$ cat config.mk
export PLATFORM = asap7
export DESIGN_NAME = enigma_feeder
export DESIGN_NICKNAME = d
export VERILOG_FILES = /design/src/rtl/enigma_pkg.sv /design/src/rtl/enigma_char_fifo.sv /design/src/rtl/enigma_feeder.sv
export SDC_FILE = /design/constraint.sdc
export NUM_CORES = 1
export LEC_CHECK = 0
export BUFFER_PORTS_ARGS = -buffer_cell BUFx4_ASAP7_75t_R
export CORE_MARGIN = 0.75
export CORE_UTILIZATION = 63
export CORNER = WC
export DETAILED_ROUTE_END_ITERATION = 8
export PLACE_DENSITY_LB_ADDON = 0.1
export SYNTH_ARGS = -nofsm -noshare
export SYNTH_HDL_FRONTEND = slang
export SYNTH_SLANG_ARGS = --single-unit
$ cat constraint.sdc
# times in ps, capacitances in fF
create_clock -name clk -period 960 [get_ports clk]
set_clock_uncertainty 5 [all_clocks]
set_input_delay 192 -clock clk [delete_from_list [all_inputs] [get_ports clk]]
set_output_delay 192 -clock clk [all_outputs]
set_load 3 [all_outputs]
$ cat src/rtl/enigma_pkg.sv
// enigma_pkg: shared ASCII bounds, case offset, FSM states and character helpers
package enigma_pkg;
  localparam logic [7:0] UPPER_LO = 8'h41;
  localparam logic [7:0] UPPER_HI = 8'h5A;
  localparam logic [7:0] LOWER_LO = 8'h61;
  localparam logic [7:0] LOWER_HI = 8'h7A;
  localparam logic [7:0] CASE_OFS = 8'h20;
  typedef enum logic [1:0] {IDLE, LOAD, WAIT, OUT} state_t;
  function automatic logic [7:0] to_upper(input logic [7:0] c);
    return (c >= LOWER_LO && c <= LOWER_HI) ? c - CASE_OFS : c;
  endfunction
  function automatic logic is_upper(input logic [7:0] c);
    return c >= UPPER_LO && c <= UPPER_HI;
  endfunction
endpackage

$ cat src/rtl/enigma_char_fifo.sv
// enigma_char_fifo: synchronous FIFO with wrap-bit pointers, combinational head read
module enigma_char_fifo #(
  parameter int WIDTH = 8,
  parameter int DEPTH = 4
) (
  input  logic             clk,
  input  logic             reset,
  input  logic             push,
  input  logic [WIDTH-1:0] din,
  input  logic             pop,
  output logic [WIDTH-1:0] dout,
  output logic             full,
  output logic             empty
);
  localparam int AW = $clog2(DEPTH);
  logic [WIDTH-1:0] mem [DEPTH];
  logic [AW:0] wp, rp;
  assign empty = wp == rp;
  assign full  = (wp[AW] != rp[AW]) && (wp[AW-1:0] == rp[AW-1:0]);
  assign dout  = mem[rp[AW-1:0]];
  always_ff @(posedge clk)
    if (push && !full) mem[wp[AW-1:0]] <= din;
  always_ff @(posedge clk) begin
    if (reset) begin
      wp <= '0;
      rp <= '0;
    end else begin
      if (push && !full) wp <= wp + (AW+1)'(1);
      if (pop && !empty) rp <= rp + (AW+1)'(1);
    end
  end
endmodule

$ cat src/rtl/enigma_feeder.sv
// enigma_feeder: buffers ASCII letters, feeds them one at a time to a cipher core and forwards results
module enigma_feeder import enigma_pkg::*; #(
  parameter int FIFO_DEPTH = 4,
  parameter int TIMEOUT    = 64
) (
  input  logic        clk,
  input  logic        reset,
  input  logic        s_valid,
  input  logic [7:0]  s_data,
  output logic        s_ready,
  input  logic        mode_dec,
  output logic        core_valid,
  output logic [7:0]  core_din,
  output logic        core_en,
  output logic        core_dec,
  input  logic [7:0]  core_dout,
  input  logic        core_done,
  output logic        m_valid,
  output logic [7:0]  m_data,
  input  logic        m_ready,
  output logic [15:0] char_cnt,
  output logic        err
);
  localparam int TW = $clog2(TIMEOUT + 1);
  state_t state, next;
  logic [7:0] up, head;
  logic [TW-1:0] tcnt;
  logic full, empty, push, pop, timeout;
  assign up         = to_upper(s_data);
  assign s_ready    = !full && !reset;
  assign push       = s_valid && s_ready && is_upper(up);
  assign pop        = state == IDLE && !empty;
  assign timeout    = state == WAIT && !core_done && tcnt == TW'(TIMEOUT - 1);
  assign core_valid = state == LOAD;
  assign core_en    = state == LOAD || state == WAIT;
  assign m_valid    = state == OUT;
  enigma_char_fifo #(.WIDTH(8), .DEPTH(FIFO_DEPTH)) u_fifo (
    .clk(clk), .reset(reset), .push(push), .din(up),
    .pop(pop), .dout(head), .full(full), .empty(empty)
  );
  always_ff @(posedge clk)
    state <= reset ? IDLE : next;
  always_comb begin
    next = state;
    case (state)
      IDLE:    next = empty ? IDLE : LOAD;
      LOAD:    next = WAIT;
      WAIT:    next = core_done ? OUT : (timeout ? IDLE : WAIT);
      OUT:     next = m_ready ? IDLE : OUT;
      default: next = IDLE;
    endcase
  end
  always_ff @(posedge clk) begin
    if (reset) begin
      core_din <= '0;
      core_dec <= 1'b0;
      m_data   <= '0;
      char_cnt <= '0;
      err      <= 1'b0;
      tcnt     <= '0;
    end else begin
      if (pop) begin
        core_din <= head;
        core_dec <= mode_dec;
      end
      if (state == LOAD) tcnt <= '0;
      else if (state == WAIT && !core_done) tcnt <= tcnt + TW'(1);
      if (state == WAIT && core_done) m_data <= core_dout;
      if (timeout) err <= 1'b1;
      if (state == OUT && m_ready) char_cnt <= char_cnt + 16'd1;
    end
  end
endmodule

==> reports/metrics.csv, run 1 <==
metric;value;unit
clock_sinks;81;
cts_setup_buffers;0;
die-height;11.10;um
synth-seq-cells;81;
fmax;1345;MHz
worstMarginPinSlew;220.7;ps
netlist-cell-type-count;29;
num_vias;3898;
grt_pass1_wl;1577;um
first_iter_violations;57;
yosys_warnings;1;
wl_m3;464;um
route.detailed.drc;0;
holdCritStartpoint;u_fifo.mem[2][6];
gp_congestion;0.5542;
seq_area;23.63;um^2
portBuffers;58;
timing.rr.start;u_fifo.rp[1];
drt-vias-per-instance;6.887;
syn_area_per_cell;0.1274;um^2
post-dp-hpwl;684.9;um
pin_count;60;
fill_cells;480;
power_frac_seq;47.1;%
hold_path.class;register to register;
routed_wl;944;um
detail_route.wl_per_cell;1.668;um
crit_chain;XOR2x2, OR3x2, AND2x2, BUFx4;
power.internal;0.1533;mW
required;763;ps
top_layer;M5;
clock-root-buffer;BUFx2;
synthArstFlopShare;0;%
antenna_left;0;
coreArea;90.32;um^2
hold_viol;0;
switching_power;0.06871;mW
cts_buffers;9;
setup_violations;0;
maxCapViolCount;0;
worstSkewPairLatency;105;ps
power.density;3399;nW/um^2
synthesis.nets;478;
clk_pin_slew;69;ps
rsz0062_at_grt;false;
peakVddDrop;1440;uV
syn-cell-area;58.07;um^2
gr-total-overflow;0;
slew_headroom;31.02;%
cts.path.max_buffers;2;
htree_levels;3;
cp-end-kind;output port;
cts_tree;done;
yosys.area.top_type_share;40.67;%
period_needed;743.4;ps
crit_slowest_cell;DFFHQNx1;
min_path_cells;1;
yosys.area.top_type;DFFHQNx1;
synthCells;456;
n_antenna_cell;0;
ys_seq_area_share;40.67;%
synth_common_cells;DFFHQNx1, INVx1, NAND2x1, BUFx2, OA211x2;
startpoint_type;register;
outcome;complete, no violations;
cts_resized;0;
combPwrFrac;29.1;%
cellLeakagePower;898.2;nW
final_area;65.57;um^2
synth.top_cells.by_area;DFFHQNx1, NAND2x1, OA211x2;
switching_share;30.83;%
start_util;64.29;%
arrival;546;ps
grt_pass1_vias;3718;
dieArea;123.2;um^2
reg2reg_depth;5;
drive_gt1_share;33.06;%
multi_input_area;28.40;um^2
grt_usage;9.686;%
die_w;11.10;um
clkPwrFrac;23.8;%
dr.pass1.iters;4;
cp_max_fo;24;
final_max_slew_viol_count;0;
syn_to_final_growth;12.91;%
finalCritPeriodShare;77.44;%
synth-main-ff-cell;DFFHQNx1;
fin_nets;513;
criticalPathCategory;register to output port;
grt_max_degree;36;
rows;35;
finalSetupTns;0;ps
ctsHoldBuffers;0;
crit_path_start;u_fifo.rp[0];
cpPeakStageDelay;156;ps
yosysMostFrequentCell;DFFHQNx1;
placed_cell_area;63.29;um^2
wl_m2;370;um
wl_m4;67;um
path summary, 6_finish.rpt:
| check | slack (ps) | to |
|---|---|---|
| setup reg to reg | 432 | state[0] |
| hold / removal | 69 | u_fifo.mem[2][6] |
| hold reg to reg | 69 | u_fifo.mem[2][6] |
| setup / recovery | 217 | s_ready |
critical path, delay by kind of cell (launching register included):
family	cells	cell delay, ps
flops	1	156
simple gates	2	172
buf+inv	1	44
xor+xnor	1	68
metal layers:
layer	up-vias	global-route usage, %
M5	0	3.896
M6	0	0
M7	-	0
M4	54	2.663
M3	182	19.50
M2	2067	21.27
M1	1595	-
flip-flops by register name, summed over array words and instances (netlist names):
name and cells:
state 2, err 1, u_fifo.mem 32, m_data 8, u_fifo.rp 3, tcnt 7
core_din 8, char_cnt 16, core_dec 1, u_fifo.wp 3
through the flow:
step,cells,setup WS (ps),utilization [%],hold WS [ps],total power [mW]
after floorplan,456,391.6,-,68.09,0.1592
after global placement,550,343.0,70.07,70.88,0.1727
after detailed placement,550,342.7,70.07,70.86,0.1733
after CTS,566,218.0,72.59,69.39,0.2235
after global routing,566,197.1,72.59,72.39,0.2301
final,566,216.6,72.59,68.84,0.2229
kinds of logic (layout without fill, tap and decap cells):
logic type,after synthesis,after routing,share of synthesized area (%)
AND/OR/NAND/NOR,173,173,29.68
buffers and inverters,108,148,10.42
flip-flops,81,81,40.67
AO/OA/AOI/OAI,78,78,14.81
XOR/XNOR,16,16,4.419
layout make-up:
class | instances | area share [%]
clock buffers | 12 | 2.157
inverters | 72 | 4.803
multi-input cells | 267 | 43.32
clock inverters | 4 | 1.312
well taps | 70 | 3.113
repair buffers | 60 | 9.251
flip-flops and latches | 81 | 36.05
power by group through the flow:
stage          Sequential [mW]  Combinational [mW]  Clock, mW
5_1_grt                  0.106              0.0682     0.0562
3_3_place_gp             0.108              0.0645          0
6_report                 0.105              0.0649     0.0531
3_5_place_dp             0.108              0.0649          0
4_1_cts                  0.105              0.0652     0.0533
2_1_floorplan            0.106              0.0532          0
cells in the final DEF, fill, tap and decap left out, types with 2 or more instances in the layout:
master        Yosys  final
AND2x2           17     17
BUFx4             0     58
OR3x1            19     19
OR2x2             8      8
OA21x2           10     10
BUFx2            29     11
AND3x1           18     18
AO21x1           23     23
NAND3x2           3      3
DFFHQNx1         81     80
NAND2x1          39     39
OA211x2          29     29
OR5x1            13     13
AO31x2            2      2
OAI21x1           9      9
NOR3x1            7      7
AND5x1            4      4
CKINVDCx5p33      0      2
XNOR2x2          11     11
XOR2x2            5      5
OR4x1             7      7
AND4x1           19     19
NOR2x1           16     16
AOI21x1           4      4
INVx1            72     72
Note: power is estimated with default switching activity, not from simulation.
==> inputs of run 2 (changes only) <==
--- a/config.mk
+++ b/config.mk
@@ -7,7 +7,7 @@
 export LEC_CHECK = 0
 export BUFFER_PORTS_ARGS = -buffer_cell BUFx4_ASAP7_75t_R
 export CORE_MARGIN = 0.75
-export CORE_UTILIZATION = 63
+export CORE_UTILIZATION = 58
 export CORNER = WC
 export DETAILED_ROUTE_END_ITERATION = 8
 export PLACE_DENSITY_LB_ADDON = 0.1
==> constraint.sdc (replaced) <==
# times in ps, capacitances in fF
create_clock -name clk -period 750 [get_ports clk]
set_clock_uncertainty 5 [all_clocks]
set_input_delay 150 -clock clk [delete_from_list [all_inputs] [get_ports clk]]
set_output_delay 150 -clock clk [all_outputs]
set_load 3 [all_outputs]
==> run 2 against run 1 <==
Total power increased by 32%. Sequential cell count unchanged. Count of clock-buffer cells in the layout unchanged. Worst hold slack improved by 0.70 ps. Die area increased by 7.4%. Clock power increased by 43%. Sequential share of layout area decreased by 0.26 points. Critical path depth unchanged. Largest cell class unchanged.
==> reports/metrics.csv, run 2 (synthesized netlist as in run 1, its figures left out) <==
metric;value;unit;change
outcome;complete, no violations;;
fmax;1702;MHz;
cts_setup_buffers;0;;unchanged
maxCapViolCount;0;;unchanged
detail_route.wl_per_cell;1.681;um;+0.77%
clk_pin_slew;70;ps;about the same
power.density;4440;nW/um^2;+31%
cp-endpoint;s_ready;;
grt_pass1_vias;3703;;-0.40%
grt_max_degree;36;;unchanged
gr-total-overflow;0;;unchanged
die_w;11.51;um;+3.7%
rsz0062_at_grt;false;;
drt-vias-per-instance;6.758;;-1.9%
reg2reg_depth;5;;unchanged
r2r-end;state[0];;
drive_gt1_share;33.33;%;+0.27 points
start_util;59.80;%;-4.5 points
fin_nets;515;;+0.39%
cts_buffers;9;;unchanged
route.detailed.drc;0;;unchanged
final_cell_mix;DFFHQNx1, INVx1, BUFx4, NAND2x1, OA211x2;;
cp-end-kind;output port;;
setup_violations;0;;unchanged
finalCritPeriodShare;78.32;%;
startpoint_type;register;;
timing.rr.start;u_fifo.rp[1];;
fill_cells;527;;+9.8%
gp_congestion;0.5260;;-5.1%
rrSetupSlack;209;ps;-223 ps
hold_viol;0;;unchanged
cts.path.max_buffers;2;;unchanged
dr.pass1.iters;3;;-1
die-height;11.51;um;+3.7%
crit_path_start;u_fifo.wp[0];;
final_max_slew_viol_count;0;;unchanged
cp_max_fo;9;;-63%
grt_usage;8.975;%;-0.71 points
hold_path.class;register to register;;
worstSkewPairLatency;102;ps;-2 ps
worstMarginPinSlew;233.5;ps;+12.75 ps
period_needed;587.4;ps;
finalSetupTns;0;ps;unchanged
portBuffers;58;;unchanged
antenna_left;0;;unchanged
rows;36;;+2.9%
wl_m2;391;um;+5.7%
num_vias;3852;;-1.2%
fin_util;68.02;%;-4.6 points
wl_m4;60;um;-10%
criticalPathCategory;register to output port;;
pin_count;60;;unchanged
htree_levels;3;;unchanged
dieArea;132.4;um^2;+7.4%
clock_sinks;81;;unchanged
ctsHoldBuffers;0;;unchanged
layout_commonest_cell;DFFHQNx1;;
grt_pass1_wl;1605;um;+1.8%
slew_headroom;27.03;%;-4.0 points
clock-root-buffer;BUFx2;;
largest_reg_flops;32;;unchanged
arrival;432;ps;-114 ps
n_antenna_cell;0;;unchanged
cellLeakagePower;907.9;nW;+1.1%
min_path_cells;1;;unchanged
peakVddDrop;2313;uV;+61%
first_iter_violations;52;;-8.8%
place_ws;233.7;ps;-109.0 ps
routed_wl;958;um;+1.5%
post-dp-hpwl;697.2;um;+1.8%
cts_resized;0;;unchanged
wl_m3;468;um;+0.86%
coreArea;97.10;um^2;+7.5%
syn_to_final_growth;13.73;%;
fin_ws;162.6;ps;-54.00 ps
cts_tree;done;;
required;595;ps;-168 ps
run 2: changes by cell type in the layout (fill, tap and decap cells not counted):
cell	previous run	this run
INVx3	0	1
INVx6	1	0
BUFx4f	1	0
BUFx2	11	13
BUFx24	1	2
run 2: metal layers:
metal / global-route usage, % / vias up / share of wire (%)
M7: 0 / - / 0
M6: 0 / 0 / 0
M5: 3.225 / 0 / 3.9
M4: 2.243 / 44 / 6.3
M3: 18.63 / 168 / 49
M2: 19.61 / 2039 / 41
M1: - / 1601 / -
run 2: worst min path at each step:
stage | end | startpoint | slack [ps]
after detailed placement | u_fifo.mem[3][6] | u_fifo.mem[3][6] | 72
final | u_fifo.mem[3][6] | u_fifo.mem[3][6] | 70
after floorplan | u_fifo.mem[2][6] | u_fifo.mem[2][6] | 68
after global routing | u_fifo.mem[3][6] | u_fifo.mem[3][6] | 74
after CTS | u_fifo.mem[3][6] | u_fifo.mem[3][6] | 71
after global placement | u_fifo.mem[3][6] | u_fifo.mem[3][6] | 71
run 2: power by group:
group / internal (mW) / switching, mW / leakage (nW)
clock network: 0.0379 / 0.0382 / 39.1
registers: 0.123 / 0.00995 / 216
logic: 0.0437 / 0.0396 / 653
run 2: through the flow:
| stage | hold WS (ps) | power (mW) | std cells | cell area [um^2] |
|---|---|---|---|---|
| 2_1_floorplan | 68.09 | 0.2036 | 456 | 58.07 |
| 3_3_place_gp | 70.67 | 0.2215 | 554 | 63.50 |
| 3_5_place_dp | 71.60 | 0.2219 | 554 | 63.50 |
| 4_1_cts | 70.72 | 0.2944 | 570 | 66.05 |
| 5_1_grt | 73.91 | 0.3017 | 570 | 66.05 |
| 6_report | 69.53 | 0.2932 | 570 | 66.05 |
run 2: layout make-up:
| cell class | count | area, um^2 | share of cell area [%] |
|---|---|---|---|
| Tap cell | 72 | 2.100 | 3.179 |
| Clock inverter | 4 | 0.8165 | 1.236 |
| Sequential cell | 81 | 23.63 | 35.78 |
| Timing Repair Buffer | 62 | 6.211 | 9.404 |
| Multi-Input combinational cell | 267 | 28.40 | 43.00 |
| Inverter | 72 | 3.149 | 4.768 |
| Clock buffer | 12 | 1.735 | 2.627 |
run 2: worst max-delay path, cell delays in order, from the launching register on:
cell and delay, ps:
DFFHQNx1 139, XOR2x2 61, OR3x2 57, AND2x2 32
BUFx4 43
==> inputs of run 3 (changes only) <==
--- a/config.mk
+++ b/config.mk
@@ -5,6 +5,7 @@
 export SDC_FILE = /design/constraint.sdc
 export NUM_CORES = 1
 export LEC_CHECK = 0
+export ABC_AREA = 1
 export BUFFER_PORTS_ARGS = -buffer_cell BUFx4_ASAP7_75t_R
 export CORE_MARGIN = 0.75
 export CORE_UTILIZATION = 58
==> constraint.sdc (replaced) <==
# times in ps, capacitances in fF
create_clock -name clk -period 580 [get_ports clk]
set_clock_uncertainty 5 [all_clocks]
set_input_delay 116 -clock clk [delete_from_list [all_inputs] [get_ports clk]]
set_output_delay 116 -clock clk [all_outputs]
set_load 3 [all_outputs]
==> run 3 against run 2 <==
Sequential share of layout area is 2.0 points lower. Wire length is 0.21% higher. Synthesized cell count is 8.8% higher. Utilization is 0.20 points higher. Worst setup slack worse by 100 ps. Register-to-register slack worse by 95 ps. Sequential cell count stayed put. Critical path type unchanged. Largest cell class unchanged. Largest power group unchanged.
==> reports/metrics.csv, run 3 <==
metric;value;unit;change
die-height;11.79;um;+2.5%
hold_path.class;input pin to register;;
yosys.area.top_type;DFFHQNx1;;
hold_viol;0;;unchanged
detail_route.wl_per_cell;1.524;um;-9.3%
start_util;59.93;%;+0.13 points
cp_num_cells;4;;unchanged
synth-main-ff-cell;DFFHQNx1;;
clock_sinks;81;;unchanged
ys_seq_area_share;38.45;%;-2.2 points
place_ws;55.56;ps;-178.2 ps
gp_congestion;0.5265;;about the same
yosysMostFrequentCell;INVx1;;
ctsHoldBuffers;0;;unchanged
grt_pass1_vias;3899;;+5.3%
finalCritPeriodShare;90.04;%;
slew_headroom;42.49;%;+15 points
clk_pin_slew;61;ps;-9 ps
synth_common_cells;INVx1, DFFHQNx1, OAI21x1, NOR2x1, NAND2x1;;
startpoint_type;register;;
crit_family;flip-flops;;
period_needed;522.3;ps;
syn-cell-area;61.43;um^2;+5.8%
crit_slowest_cell;DFFHQNx1;;
cp-end-kind;output port;;
syn_area_per_cell;0.1238;um^2;-2.8%
maxCapViolCount;0;;unchanged
fill_cells;565;;+7.2%
cp_max_fo;5;;-4
portBuffers;58;;unchanged
cts_setup_buffers;0;;unchanged
rsz0062_at_grt;false;;
cpPeakStageDelay;118;ps;-22 ps
final_cell_mix;INVx1, DFFHQNx1, OAI21x1, BUFx4, NOR2x1;;
min_path_cells;3;;+2
cellLeakagePower;955.9;nW;+5.3%
route.detailed.drc;0;;unchanged
pin_count;60;;unchanged
arrival;401;ps;-31 ps
cts.path.max_buffers;2;;unchanged
routed_wl;960;um;+0.21%
gr-total-overflow;0;;unchanged
worstSkewPairLatency;101;ps;about the same
netlist-cell-type-count;25;;-14%
fin_nets;573;;+11%
finalHoldWorstSlack;43.89;ps;-25.64 ps
n_antenna_cell;0;;unchanged
required;459;ps;-136 ps
grt_usage;9.061;%;+0.085 points
coreArea;102.5;um^2;+5.6%
cts_buffers;9;;unchanged
dr.pass1.iters;2;;-1
rows;37;;+2.8%
htree_levels;3;;unchanged
synthCells;496;;+8.8%
synthesis.nets;518;;+8.4%
yosys.area.top_type_share;38.45;%;-2.2 points
finalSetupTns;0;ps;unchanged
cp_num_buf_inv;1;;unchanged
drive_gt1_share;25.00;%;-8.3 points
yosys_warnings;1;;unchanged
multi_input_area;31.76;um^2;+12%
post-dp-hpwl;754.3;um;+8.2%
num_vias;4005;;+4.0%
peakVddDrop;2251;uV;-2.7%
power.density;5175;nW/um^2;+17%
synthArstFlopShare;0;%;unchanged
grt_pass1_wl;1656;um;+3.2%
final_max_slew_viol_count;0;;unchanged
largest_reg_flops;32;;unchanged
fin_ws;57.75;ps;-104.8 ps
fmax;1915;MHz;
cts_resized;0;;unchanged
criticalPathCategory;register to output port;;
cts_tree;done;;
crit_chain;XOR2x2, NOR2x1, AOI21x1, BUFx4;;
die_w;11.79;um;+2.5%
antenna_left;0;;unchanged
seq_area;23.62;um^2;about the same
syn_to_final_growth;13.84;%;about the same
grt_max_degree;22;;-39%
synth.top_cells.by_area;DFFHQNx1, OAI21x1, AOI21x1;;
drt-vias-per-instance;6.357;;-5.9%
reg2reg_depth;7;;+2
layout_commonest_cell;INVx1;;
dieArea;139.0;um^2;+5.0%
outcome;complete, no violations;;
first_iter_violations;27;;-48%
clock-root-buffer;BUFx2;;
synth-seq-cells;81;;unchanged
worstMarginPinSlew;184.0;ps;-49.45 ps
setup_violations;0;;unchanged
==> run 3: cell types whose count changed in the layout (fill, tap and decap cells not counted), moves of 8 or more <==
cell / change
OAI21x1: +51
AOI21x1: +33
OA211x2: -29
NOR2x1: +28
OA21x2: +21
AND4x1: -17
INVx1: +13
OR5x1: -13
OR3x1: -11
XNOR2x2: -9
AO21x1: +8
OR2x2: -8
==> run 3: final timing paths <==
check	start	slack (ps)	end
worst max-delay path	u_fifo.wp[1]	58	s_ready
worst min-delay path	mode_dec	44	core_dec
worst max register to register	u_fifo.wp[0]	114	u_fifo.mem[1][5]
worst min register to register	u_fifo.mem[1][7]	68	u_fifo.mem[1][7]
==> run 3: layout make-up <==
class,count,area share [%]
Timing Repair Buffer,64,9.258
Clock inverter,2,0.2085
Sequential cell,81,33.78
Tap cell,74,3.086
Clock buffer,14,2.481
Inverter,89,5.776
Multi-Input combinational cell,306,45.41
==> run 3: metrics by stage <==
stage / utilization (%) / total power [mW] / cell area, um^2 / cells
final: 68.22 / 0.3618 / 69.93 / 630
after global routing: 68.22 / 0.3742 / 69.93 / 630
after CTS: 68.22 / 0.3640 / 69.93 / 630
after detailed placement: 66.39 / 0.2813 / 68.04 / 614
after global placement: 66.39 / 0.2801 / 68.04 / 614
after floorplan: - / 0.2565 / 61.43 / 496
==> run 3: worst reg2reg max path: cells and delay by family (launching register included) <==
kind	cells	stage delay, ps
buffers and inverters	1	47
and+or+nand+nor	4	186
AOI/OAI and AO/OA	1	28
DFF	1	126
xor gates and xnor gates	1	61
==> run 3: logic make-up (layout without fill, tap and decap cells) <==
group	Yosys count	count (layout)	synth area share (%)
compound gates	159	159	27.98
simple gates	139	139	21.60
buf+inv	109	169	9.850
flops	81	81	38.45
xor+xnor	8	8	2.113
==> run 3: power breakdown <==
part	internal, mW	switching, mW	total, mW
registers	0.155	0.00975	0.165
logic	0.0496	0.0593	0.110
clock network	0.0431	0.0441	0.0873
total	0.248	0.113	0.362
==> run 3: routing by layer <==
metal	track usage [%]	wire [um]
M4	2.094	79
M6	0	0
M5	3.227	32
M2	21.99	405
M3	17.18	443
M7	0	0
